### src/rtl/fifo_1r1w_hs_if.sv
// Producer/consumer handshake bundle for fifo_1r1w_hs; the slave modport is the FIFO side.
interface fifo_1r1w_hs_if #(
  parameter int DWIDTH = 32,
  parameter int DEPTH  = 32
);
  localparam int CWIDTH = $clog2(DEPTH + 1);

  logic              i_flush;
  logic              i_wvalid;
  logic              o_wready;
  logic [DWIDTH-1:0] i_wdata;
  logic              o_rvalid;
  logic              i_rready;
  logic [DWIDTH-1:0] o_rdata;
  logic [CWIDTH-1:0] o_count;
  logic              o_almost_full;
  logic              o_almost_empty;

  modport slave (
    input  i_flush, i_wvalid, i_wdata, i_rready,
    output o_wready, o_rvalid, o_rdata, o_count, o_almost_full, o_almost_empty
  );

  modport master (
    output i_flush, i_wvalid, i_wdata, i_rready,
    input  o_wready, o_rvalid, o_rdata, o_count, o_almost_full, o_almost_empty
  );
endinterface

### src/rtl/fifo_1r1w_hs.sv
// Synchronous valid/ready FIFO with an explicit occupancy count and a registered
// first-word-fall-through output stage fed from a RAM-style array.
module fifo_1r1w_hs #(
  parameter int DWIDTH        = 32,
  parameter int DEPTH         = 32,
  parameter int AFULL_THRESH  = DEPTH - 4,
  parameter int AEMPTY_THRESH = 4
) (
  input logic           i_clk,
  input logic           i_rst,
  fifo_1r1w_hs_if.slave bus
);
  localparam int CWIDTH = $clog2(DEPTH + 1);
  localparam int IWIDTH = $clog2(DEPTH);
  localparam logic [CWIDTH-1:0] DEPTH_C  = CWIDTH'(DEPTH);
  localparam logic [CWIDTH-1:0] AFULL_C  = CWIDTH'(AFULL_THRESH);
  localparam logic [CWIDTH-1:0] AEMPTY_C = CWIDTH'(AEMPTY_THRESH);
  localparam logic [IWIDTH-1:0] LAST_IDX = IWIDTH'(DEPTH - 1);

  logic [DWIDTH-1:0] mem [DEPTH];
  logic [IWIDTH-1:0] wr_idx_q, wr_idx_d;
  logic [IWIDTH-1:0] rd_idx_q, rd_idx_d;
  logic [CWIDTH-1:0] count_q, count_d;
  logic              rvalid_q, rvalid_d;
  logic [DWIDTH-1:0] rdata_q;
  logic              wready, push, pop, issue;

  function automatic logic [IWIDTH-1:0] next_idx(input logic [IWIDTH-1:0] idx);
    return (idx == LAST_IDX) ? '0 : idx + 1'b1;
  endfunction

  assign wready = !i_rst && !bus.i_flush && (count_q < DEPTH_C);
  assign push   = bus.i_wvalid && wready;
  assign pop    = rvalid_q && bus.i_rready;
  // The array holds count minus the word parked in the output register.
  assign issue  = !i_rst && !bus.i_flush && (count_q > CWIDTH'(rvalid_q))
                  && (!rvalid_q || bus.i_rready);

  always_comb begin
    // NOTE: every output gets a default first so no path leaves a latch behind.
    wr_idx_d = wr_idx_q;
    rd_idx_d = rd_idx_q;
    count_d  = count_q;
    rvalid_d = rvalid_q;
    if (bus.i_flush) begin
      wr_idx_d = '0;
      rd_idx_d = '0;
      count_d  = '0;
      rvalid_d = 1'b0;
    end else begin
      if (push)  wr_idx_d = next_idx(wr_idx_q);
      if (issue) rd_idx_d = next_idx(rd_idx_q);
      if (issue)    rvalid_d = 1'b1;
      else if (pop) rvalid_d = 1'b0;
      case ({push, pop})
        2'b10:   count_d = count_q + 1'b1;
        2'b01:   count_d = count_q - 1'b1;
        default: count_d = count_q;
      endcase
    end
  end

  always_ff @(posedge i_clk) begin
    // NOTE: non-blocking assignments so every register samples pre-edge values.
    if (i_rst) begin
      wr_idx_q <= '0;
      rd_idx_q <= '0;
      count_q  <= '0;
      rvalid_q <= 1'b0;
    end else begin
      wr_idx_q <= wr_idx_d;
      rd_idx_q <= rd_idx_d;
      count_q  <= count_d;
      rvalid_q <= rvalid_d;
    end
  end

  // NOTE: storage has no reset so it maps onto block RAM; count and valid qualify it.
  always_ff @(posedge i_clk) begin
    if (push) mem[wr_idx_q] <= bus.i_wdata;
  end

  always_ff @(posedge i_clk) begin
    if (i_rst)      rdata_q <= '0;
    else if (issue) rdata_q <= mem[rd_idx_q];
  end

  assign bus.o_wready       = wready;
  assign bus.o_rvalid       = rvalid_q;
  assign bus.o_rdata        = rdata_q;
  assign bus.o_count        = count_q;
  assign bus.o_almost_full  = (count_q >= AFULL_C);
  assign bus.o_almost_empty = (count_q <= AEMPTY_C);

`ifndef SYNTHESIS
  logic              stall_q;
  logic [DWIDTH-1:0] rdata_prev_q;

  always_ff @(posedge i_clk) begin
    stall_q      <= !i_rst && rvalid_q && !bus.i_rready;
    rdata_prev_q <= rdata_q;
    assert (AFULL_THRESH >= 1 && AFULL_THRESH <= DEPTH);
    assert (AEMPTY_THRESH >= 0 && AEMPTY_THRESH < DEPTH);
    if (!i_rst) begin
      assert (count_q <= DEPTH_C);
      assert (wr_idx_q <= LAST_IDX && rd_idx_q <= LAST_IDX);
      assert (!rvalid_q || count_q != '0);
      assert (!stall_q || rdata_q == rdata_prev_q);
    end
  end
`endif
endmodule

### src/flat_wrapper.sv
// flat-port wrapper written by rule: the top's interface ports become plain ports
module fifo_1r1w_hs_flat 
#(
  parameter int DWIDTH        = 32,
  parameter int DEPTH         = 32,
  parameter int AFULL_THRESH  = DEPTH - 4,
  parameter int AEMPTY_THRESH = 4
)
  (i_clk, i_rst, bus_i_flush, bus_i_wvalid, bus_i_wdata, bus_i_rready, bus_o_wready, bus_o_rvalid, bus_o_rdata, bus_o_count, bus_o_almost_full, bus_o_almost_empty);
  fifo_1r1w_hs_if #(.DWIDTH(DWIDTH), .DEPTH(DEPTH)) bus_i ();
  input logic i_clk;
  input logic i_rst;
  input wire logic [$bits(bus_i.i_flush)-1:0] bus_i_flush;
  input wire logic [$bits(bus_i.i_wvalid)-1:0] bus_i_wvalid;
  input wire logic [$bits(bus_i.i_wdata)-1:0] bus_i_wdata;
  input wire logic [$bits(bus_i.i_rready)-1:0] bus_i_rready;
  output wire logic [$bits(bus_i.o_wready)-1:0] bus_o_wready;
  output wire logic [$bits(bus_i.o_rvalid)-1:0] bus_o_rvalid;
  output wire logic [$bits(bus_i.o_rdata)-1:0] bus_o_rdata;
  output wire logic [$bits(bus_i.o_count)-1:0] bus_o_count;
  output wire logic [$bits(bus_i.o_almost_full)-1:0] bus_o_almost_full;
  output wire logic [$bits(bus_i.o_almost_empty)-1:0] bus_o_almost_empty;
  assign bus_i.i_flush = bus_i_flush;
  assign bus_i.i_wvalid = bus_i_wvalid;
  assign bus_i.i_wdata = bus_i_wdata;
  assign bus_i.i_rready = bus_i_rready;
  assign bus_o_wready = bus_i.o_wready;
  assign bus_o_rvalid = bus_i.o_rvalid;
  assign bus_o_rdata = bus_i.o_rdata;
  assign bus_o_count = bus_i.o_count;
  assign bus_o_almost_full = bus_i.o_almost_full;
  assign bus_o_almost_empty = bus_i.o_almost_empty;
  fifo_1r1w_hs #(.DWIDTH(DWIDTH), .DEPTH(DEPTH), .AFULL_THRESH(AFULL_THRESH), .AEMPTY_THRESH(AEMPTY_THRESH)) u_core (.i_clk(i_clk), .i_rst(i_rst), .bus(bus_i));
endmodule
### config.mk
export PLATFORM = asap7
export DESIGN_NAME = fifo_1r1w_hs_flat
export DESIGN_NICKNAME = d
export VERILOG_FILES = /design/src/rtl/fifo_1r1w_hs_if.sv /design/src/rtl/fifo_1r1w_hs.sv /design/src/flat_wrapper.sv
export SDC_FILE = /design/constraint.sdc
export NUM_CORES = 1
export LEC_CHECK = 0
export BUFFER_PORTS_ARGS = -buffer_cell BUFx2_ASAP7_75t_R
export CORE_ASPECT_RATIO = 1.2
export CORE_MARGIN = 1
export CORE_UTILIZATION = 57
export CORNER = BC
export DETAILED_ROUTE_END_ITERATION = 7
export GPL_TIMING_DRIVEN = 0
export PLACE_DENSITY = 0.79
export SYNTH_ARGS = -nofsm -noshare
export SYNTH_HDL_FRONTEND = slang
export SYNTH_SLANG_ARGS = --single-unit
export TNS_END_PERCENT = 30
### constraint.sdc
# times in ps, capacitances in fF
create_clock -name i_clk -period 258 [get_ports i_clk]
set_clock_uncertainty 15 [all_clocks]
set_input_delay 38.7 -clock i_clk [delete_from_list [all_inputs] [get_ports i_clk]]
set_output_delay 38.7 -clock i_clk [all_outputs]
set_load 1 [all_outputs]
==> flow_metrics.env, run 1 <==
export IMPL_cts_made_buffers=52
export IMPL_synth_comb_area_leader="compound AO/OA/AOI/OAI gates"
export IMPL_synthSimpleGateAreaFrac_pct=22.0
export IMPL_dr_first_iter_drc_count=1756
export IMPL_period_share_pct=111
export IMPL_drv_cap=0
export IMPL_via_count=58000
export IMPL_ys_warn_count=1
export IMPL_synth_area_sq_um=720
export IMPL_endpoint_kind="flop"
export IMPL_antenna_cells=0
export IMPL_fmax_mhz=3480
export IMPL_initial_core_util_pct=57.6
export IMPL_async_flop_share_pct=0
export IMPL_clock_root_buffer="BUFx8"
export IMPL_dieHeight_um=40.9
export IMPL_design_area_sq_um=787
export IMPL_peakVddDrop_mv=14.8
export IMPL_first_pass_iters=5
export IMPL_yosys_cell_types_count=40
export IMPL_synth_net_count=5556
export IMPL_slew_headroom_pct=73.5
export IMPL_grt_pass1_wl_mm=34.5
export IMPL_rsz0062_at_grt="true"
export IMPL_chipWidth_um=34.5
export IMPL_worstPathArrival_ps=343
export IMPL_clock_sinks=1073
export IMPL_setup_viol=36
export IMPL_core_sq_mm=0.00125
export IMPL_cp_max_fo=11
export IMPL_routed_wl_mm=26.4
export IMPL_dp_hpwl_mm=19.1
export IMPL_synth_seq_cells=1073
export IMPL_worst_pin_slew_ps=84.8
export IMPL_cts_max_level=2
export IMPL_final_setup_tns_ps=-610
export IMPL_ios=79
export IMPL_required_ps=313
export IMPL_tritoncts="done"
export IMPL_clk_path_buf_depth=3
export IMPL_grt_pass1_vias=47100
export IMPL_register_area_sq_um=313
export IMPL_syn_to_final_growth_pct=9.29
export IMPL_worstSetupPathType="reg2reg"
export IMPL_synth_adder_area_share_pct=0.0283
export IMPL_port_buffers=77
export IMPL_post_drt_wl_per_cell_um=4.24
export IMPL_synth_compound_area_share_pct=26.2
export IMPL_finalPower_w=0.0120
export IMPL_fill_cells=6321
export IMPL_ant_nets=0
export IMPL_cts_clk_slew_worst_paths_ps=19
export IMPL_finalHoldViolCount=0
export IMPL_final_cell_mix="1070 x DFFHQNx1, 933 x AO21x1, 731 x NOR2x1, 602 x NAND2x1, 469 x BUFx2"
export IMPL_drive_gt1_share_pct=32.7
export IMPL_layout_commonest_cell="DFFHQNx1"
export IMPL_syn_inst=5518
export IMPL_fin_ws_ps=-29.6
export IMPL_grt_max_degree=28
export IMPL_placed_area_sq_um=736
export IMPL_place_gp_congestion=0.778
export IMPL_crit_path_start_kind="flop"
export IMPL_cellPowerDensity_mw_per_mm2=15300
export IMPL_report_final_slew_viol_count=0
export IMPL_overflow=0
export IMPL_holdWs_ps=4.73
export IMPL_min_period_ps=288
export IMPL_synth_xor_area_share_pct=0.178
export IMPL_viasPerCell=9.31
export IMPL_avgSynthCellArea_sq_um=0.131
export IMPL_violations="setup timing"
export IMPL_min_path_type="in2reg"
export IMPL_fp_row_count=143
export IMPL_p_leak_nw=595
export IMPL_multi_input_area_sq_um=349
export IMPL_ys_seq_area_share_pct=43.4
export IMPL_drc=0
export IMPL_ys_flop_type="DFFHQNx1"
export IMPL_grt_use_total_pct=21.5
export IMPL_clkLatencyLatePin_ps=88
export IMPL_nNetsFinal=5873
export IMPL_status="finished with violations"
export IMPL_die_area_sq_mm=0.00141
-- routing by layer --
layer	global-route usage (%)	share of wire, %	wire (um)	vias up
M7	0.236	0.26	68	-
M3	43.1	46	12100	6697
M6	0	0.29	77	40
M5	10.5	8.4	2230	93
M1	-	-	-	19000
M2	44.0	26	6990	31000
M4	7.72	19	4920	1119
-- final cells by class --
type | count | area share (%)
timing repair buffer | 263 | 2.57
multi-input combinational | 3647 | 44.4
inverter | 263 | 1.47
tap | 358 | 1.33
sequential | 1073 | 39.8
buffer | 535 | 7.46
clock inverter | 12 | 0.161
clock buffer | 83 | 2.90
-- registers in the layout, summed over array words and instances, names as in the netlist --
| name | count |
|---|---|
| u_core.bus.o_rvalid | 1 |
| u_core.wr_idx_q | 5 |
| u_core.bus.o_count | 6 |
| u_core.rd_idx_q | 5 |
| u_core.mem | 1024 |
| u_core.bus.o_rdata | 32 |
-- kinds of logic (layout without fill, tap and decap cells) --
logic type / count (synthesis) / after routing
AOI/OAI and AO/OA: 1839 / 1839
xor gates and xnor gates: 8 / 8
adders and majority gates: 1 / 1
buffers and inverters: 798 / 1156
DFF: 1073 / 1073
and+or+nand+nor: 1799 / 1799
-- metrics by stage --
| stage | std cells | worst slack, ps | utilization (%) |
|---|---|---|---|
| 2_1_floorplan | 5518 | 0.239 | - |
| 3_3_place_gp | 5953 | -60.5 | 58.9 |
| 3_5_place_dp | 5953 | -61.0 | 58.9 |
| 4_1_cts | 6210 | -12.6 | 62.4 |
| 5_1_grt | 6234 | -26.0 | 62.9 |
| 6_report | 6234 | -29.6 | 62.9 |
-- cell usage after synthesis, drive strengths merged, types with 3 or more instances --
master	n	area share [%]
OR3	94	1.1
BUF	535	6.6
XNOR2	8	0.18
OR2	5	0.085
OA211	201	3.3
AND2	303	3.7
AOI221	57	1.6
OAI21	66	1.1
AND4	8	0.11
NAND2	604	7.3
AO21	1017	13
AOI22	4	0.081
AND3	34	0.42
AO32	25	0.40
OA21	374	5.3
AO221	52	1.1
DFFHQN	1073	43
NOR2	733	8.9
OR4	14	0.20
AO22	5	0.091
AO33	35	0.71
INV	263	1.6
OR5	3	0.049
-- report_power, final --
part	internal [W]	total (W)	switching, W
logic	0.000351	0.000732	0.000381
registers	0.00638	0.00646	0.0000830
clock network	0.00254	0.00485	0.00232
-- timing repair --
item	CTS	global route
gates resized for setup	287	95
setup buffers	8	20
hold buffers	153	0
setup endpoints to repair	36	175
pin swaps	28	36
gates cloned	1	4
endpoints found under the hold margin	1048	0
-- final timing paths --
kind	start	end	slack, ps	cells after the start
max reg2reg	u_core.rd_idx_q[0]	u_core.bus.o_rdata[13]	-30	10
min reg2reg	u_core.bus.o_rdata[20]	u_core.bus.o_rdata[20]	29	2
max	u_core.rd_idx_q[0]	u_core.bus.o_rdata[13]	-30	10
min	bus_i_wdata[20]	u_core.mem[3][20]	5	6
-- worst max-delay path, cell delays in order, from the launching register on --
cell and delay, ps:
DFFHQNx2 55, BUFx6f 22, BUFx3 16, BUFx12f 13
BUFx4f 28, AND2x2 18, AO21x1 16, OA21x2 18
OAI21x1 7, AO221x1 22, AO32x1 18
No activity file was read; power rests on OpenSTA's default activity.
==> run 2, diff against run 1 <==
--- a/config.mk
+++ b/config.mk
@@ -6,13 +6,15 @@
 export NUM_CORES = 1
 export LEC_CHECK = 0
 export BUFFER_PORTS_ARGS = -buffer_cell BUFx2_ASAP7_75t_R
+export CELL_PAD_IN_SITES_DETAIL_PLACEMENT = 0
+export CELL_PAD_IN_SITES_GLOBAL_PLACEMENT = 2
 export CORE_ASPECT_RATIO = 1.2
 export CORE_MARGIN = 1
-export CORE_UTILIZATION = 57
+export CORE_UTILIZATION = 39
 export CORNER = BC
 export DETAILED_ROUTE_END_ITERATION = 7
 export GPL_TIMING_DRIVEN = 0
-export PLACE_DENSITY = 0.79
+export PLACE_DENSITY = 0.8
 export SYNTH_ARGS = -nofsm -noshare
 export SYNTH_HDL_FRONTEND = slang
 export SYNTH_SLANG_ARGS = --single-unit
==> run 2 against run 1 <==
Effect of this change:
- the run still ends with setup timing unresolved
- power increased by 9.6%
- die area increased by 43%
- clock power increased by 24%
- worst setup slack got worse by 10 ps
- critical endpoint is now u_core.bus.o_rdata[15]
==> flow_metrics.env, run 2 (same netlist as run 1, synthesis figures left out) <==
export IMPL_status="finished with violations"
export IMPL_violations="setup timing"
export IMPL_clk_path_buf_depth=3
export IMPL_required_ps=314
export IMPL_worstSetupPathType="reg2reg"
export IMPL_antenna_cells=0
export IMPL_viasPerCell=9.22
export IMPL_max_stage_delay_ps=45
export IMPL_slowest_stage="DFFHQNx2"
export IMPL_placed_area_sq_um=739
export IMPL_core_sq_mm=0.00184
export IMPL_min_period_ps=298
export IMPL_crit_family="buffers and inverters"
export IMPL_critPathBufInv=6
export IMPL_grt_pass1_wl_mm=38.5
export IMPL_cellPowerDensity_mw_per_mm2=16500
export IMPL_p_clk_share_pct=45.4
export IMPL_place_gp_congestion=0.684
export IMPL_port_buffers=77
export IMPL_min_path_type="in2reg"
export IMPL_worst_pin_slew_ps=102
export IMPL_switching_share_pct=21.7
export IMPL_largest_reg_flops=1024
export IMPL_ios=79
export IMPL_dieHeight_um=49.1
export IMPL_dp_hpwl_mm=22.0
export IMPL_pwr_share_comb_pct=5.6
export IMPL_dr_first_iter_drc_count=1519
export IMPL_report_final_slew_viol_count=0
export IMPL_cts_made_buffers=55
export IMPL_final_util_pct=43.6
export IMPL_fin_ws_ps=-40.0
export IMPL_finalHoldViolCount=0
export IMPL_cpMostUsedCell="BUFx12f"
export IMPL_worstPathCellList="BUFx6f > BUFx12f > BUFx12f > BUFx6f > BUFx12f > BUFx12f > OA211x2 > OA21x2 > OR4x1 > AO32x1"
export IMPL_initial_core_util_pct=39.1
export IMPL_chipWidth_um=41.2
export IMPL_design_area_sq_um=803
export IMPL_setup_viol=33
export IMPL_final_cell_mix="1070 x DFFHQNx1, 933 x AO21x1, 726 x NOR2x1, 601 x NAND2x1, 442 x BUFx2"
export IMPL_seq_power_share_pct=49.0
export IMPL_die_area_sq_mm=0.00202
export IMPL_crit_path_start_kind="flop"
export IMPL_drv_cap=0
export IMPL_first_pass_iters=5
export IMPL_post_drt_wl_per_cell_um=4.83
export IMPL_layout_commonest_cell="DFFHQNx1"
export IMPL_grt_pass1_vias=46100
export IMPL_fmax_mhz=3360
export IMPL_endpoint_kind="flop"
export IMPL_period_share_pct=115
export IMPL_cp_max_fo=6
export IMPL_clkLatencyLatePin_ps=80
export IMPL_clock_root_buffer="BUFx16f"
export IMPL_p_leak_nw=615
export IMPL_cts_clk_slew_worst_paths_ps=15
export IMPL_syn_to_final_growth_pct=11.5
export IMPL_switchingPower_w=0.00287
export IMPL_ant_nets=0
export IMPL_drive_gt1_share_pct=33.2
export IMPL_fp_row_count=174
export IMPL_tritoncts="done"
export IMPL_via_count=58400
export IMPL_grt_use_total_pct=17.2
export IMPL_r2r_setup_slack_ps=-40
export IMPL_rsz0062_at_grt="true"
export IMPL_routed_wl_mm=30.6
export IMPL_peakVddDrop_mv=7.66
export IMPL_cts_max_level=2
export IMPL_dp_worst_setup_slack_ps=-80.0
export IMPL_top_register="u_core.mem"
export IMPL_overflow=0
export IMPL_nNetsFinal=5889
export IMPL_slew_headroom_pct=68.2
export IMPL_worstPathArrival_ps=354
export IMPL_clock_sinks=1073
export IMPL_grt_max_degree=26
export IMPL_internal_power_w=0.0103
export IMPL_drc=0
run 2: changes by cell type in the layout (fill, tap and decap cells not counted), sizes merged:
cell	change
BUF	+22
CKINVDC	-1
run 2: cell type report:
| cell class | count | area, sq um |
|---|---|---|
| inverter | 263 | 11.6 |
| multi-input combinational | 3647 | 350 |
| buffer | 535 | 60.9 |
| clock inverter | 11 | 0.889 |
| sequential | 1073 | 313 |
| clock buffer | 92 | 31.1 |
| fill | 9187 | 1040 |
| timing repair buffer | 276 | 22.6 |
| tap | 436 | 12.7 |
run 2: tightest hold or removal path: stages:
cell	delay, ps
BUFx2	11
BUFx2	12
BUFx2	12
BUFx2	19
AO21x1	18
run 2: what timing repair did:
| action | in CTS | in global routing |
|---|---|---|
| resized for setup | 267 | 191 |
| setup endpoints to repair | 176 | 366 |
| gates cloned | 4 | 10 |
| setup buffers | 13 | 41 |
| hold buffers | 133 | 0 |
| endpoints found under the hold margin | 1024 | 0 |
| pin swaps | 32 | 60 |
run 2: power groups by stage:
| stage | combinational [W] | clock [W] | sequential, W |
|---|---|---|---|
| final | 0.000739 | 0.00600 | 0.00647 |
| after global routing | 0.000749 | 0.00613 | 0.00647 |
| after CTS | 0.000717 | 0.00596 | 0.00648 |
| after detailed placement | 0.000657 | 0 | 0.00671 |
| after global placement | 0.000656 | 0 | 0.00671 |
| after floorplan | 0.000480 | 0 | 0.00669 |
run 2: metrics by stage:
| stage | cells | TNS, ps | hold WS [ps] | total power (W) |
|---|---|---|---|---|
| 6_report | 6333 | -807 | 11.0 | 0.0132 |
| 5_1_grt | 6333 | -799 | 6.10 | 0.0133 |
| 4_1_cts | 6284 | -925 | 0.0540 | 0.0132 |
| 3_5_place_dp | 6031 | -2584 | 28.6 | 0.00736 |
| 3_3_place_gp | 6031 | -2585 | 28.6 | 0.00736 |
| 2_1_floorplan | 5518 | 0 | 27.3 | 0.00717 |
run 2: worst paths after layout:
path | depth (start not counted) | start | endpoint
worst max register to register | 10 | u_core.rd_idx_q[0] | u_core.bus.o_rdata[15]
worst max-delay path | 10 | u_core.rd_idx_q[0] | u_core.bus.o_rdata[15]
worst min register to register | 2 | u_core.mem[6][30] | u_core.mem[6][30]
worst min-delay path | 5 | bus_i_wdata[16] | u_core.mem[2][16]
run 2: routing by layer:
metal / wire [um] / global-route usage, % / vias up
M5: 1920 / 6.58 / 33
M4: 3690 / 5.58 / 692
M7: 122 / 0.523 / -
M3: 14700 / 35.8 / 4943
M1: - / - / 19100
M2: 10200 / 35.8 / 33600
M6: 25 / 0.0667 / 18
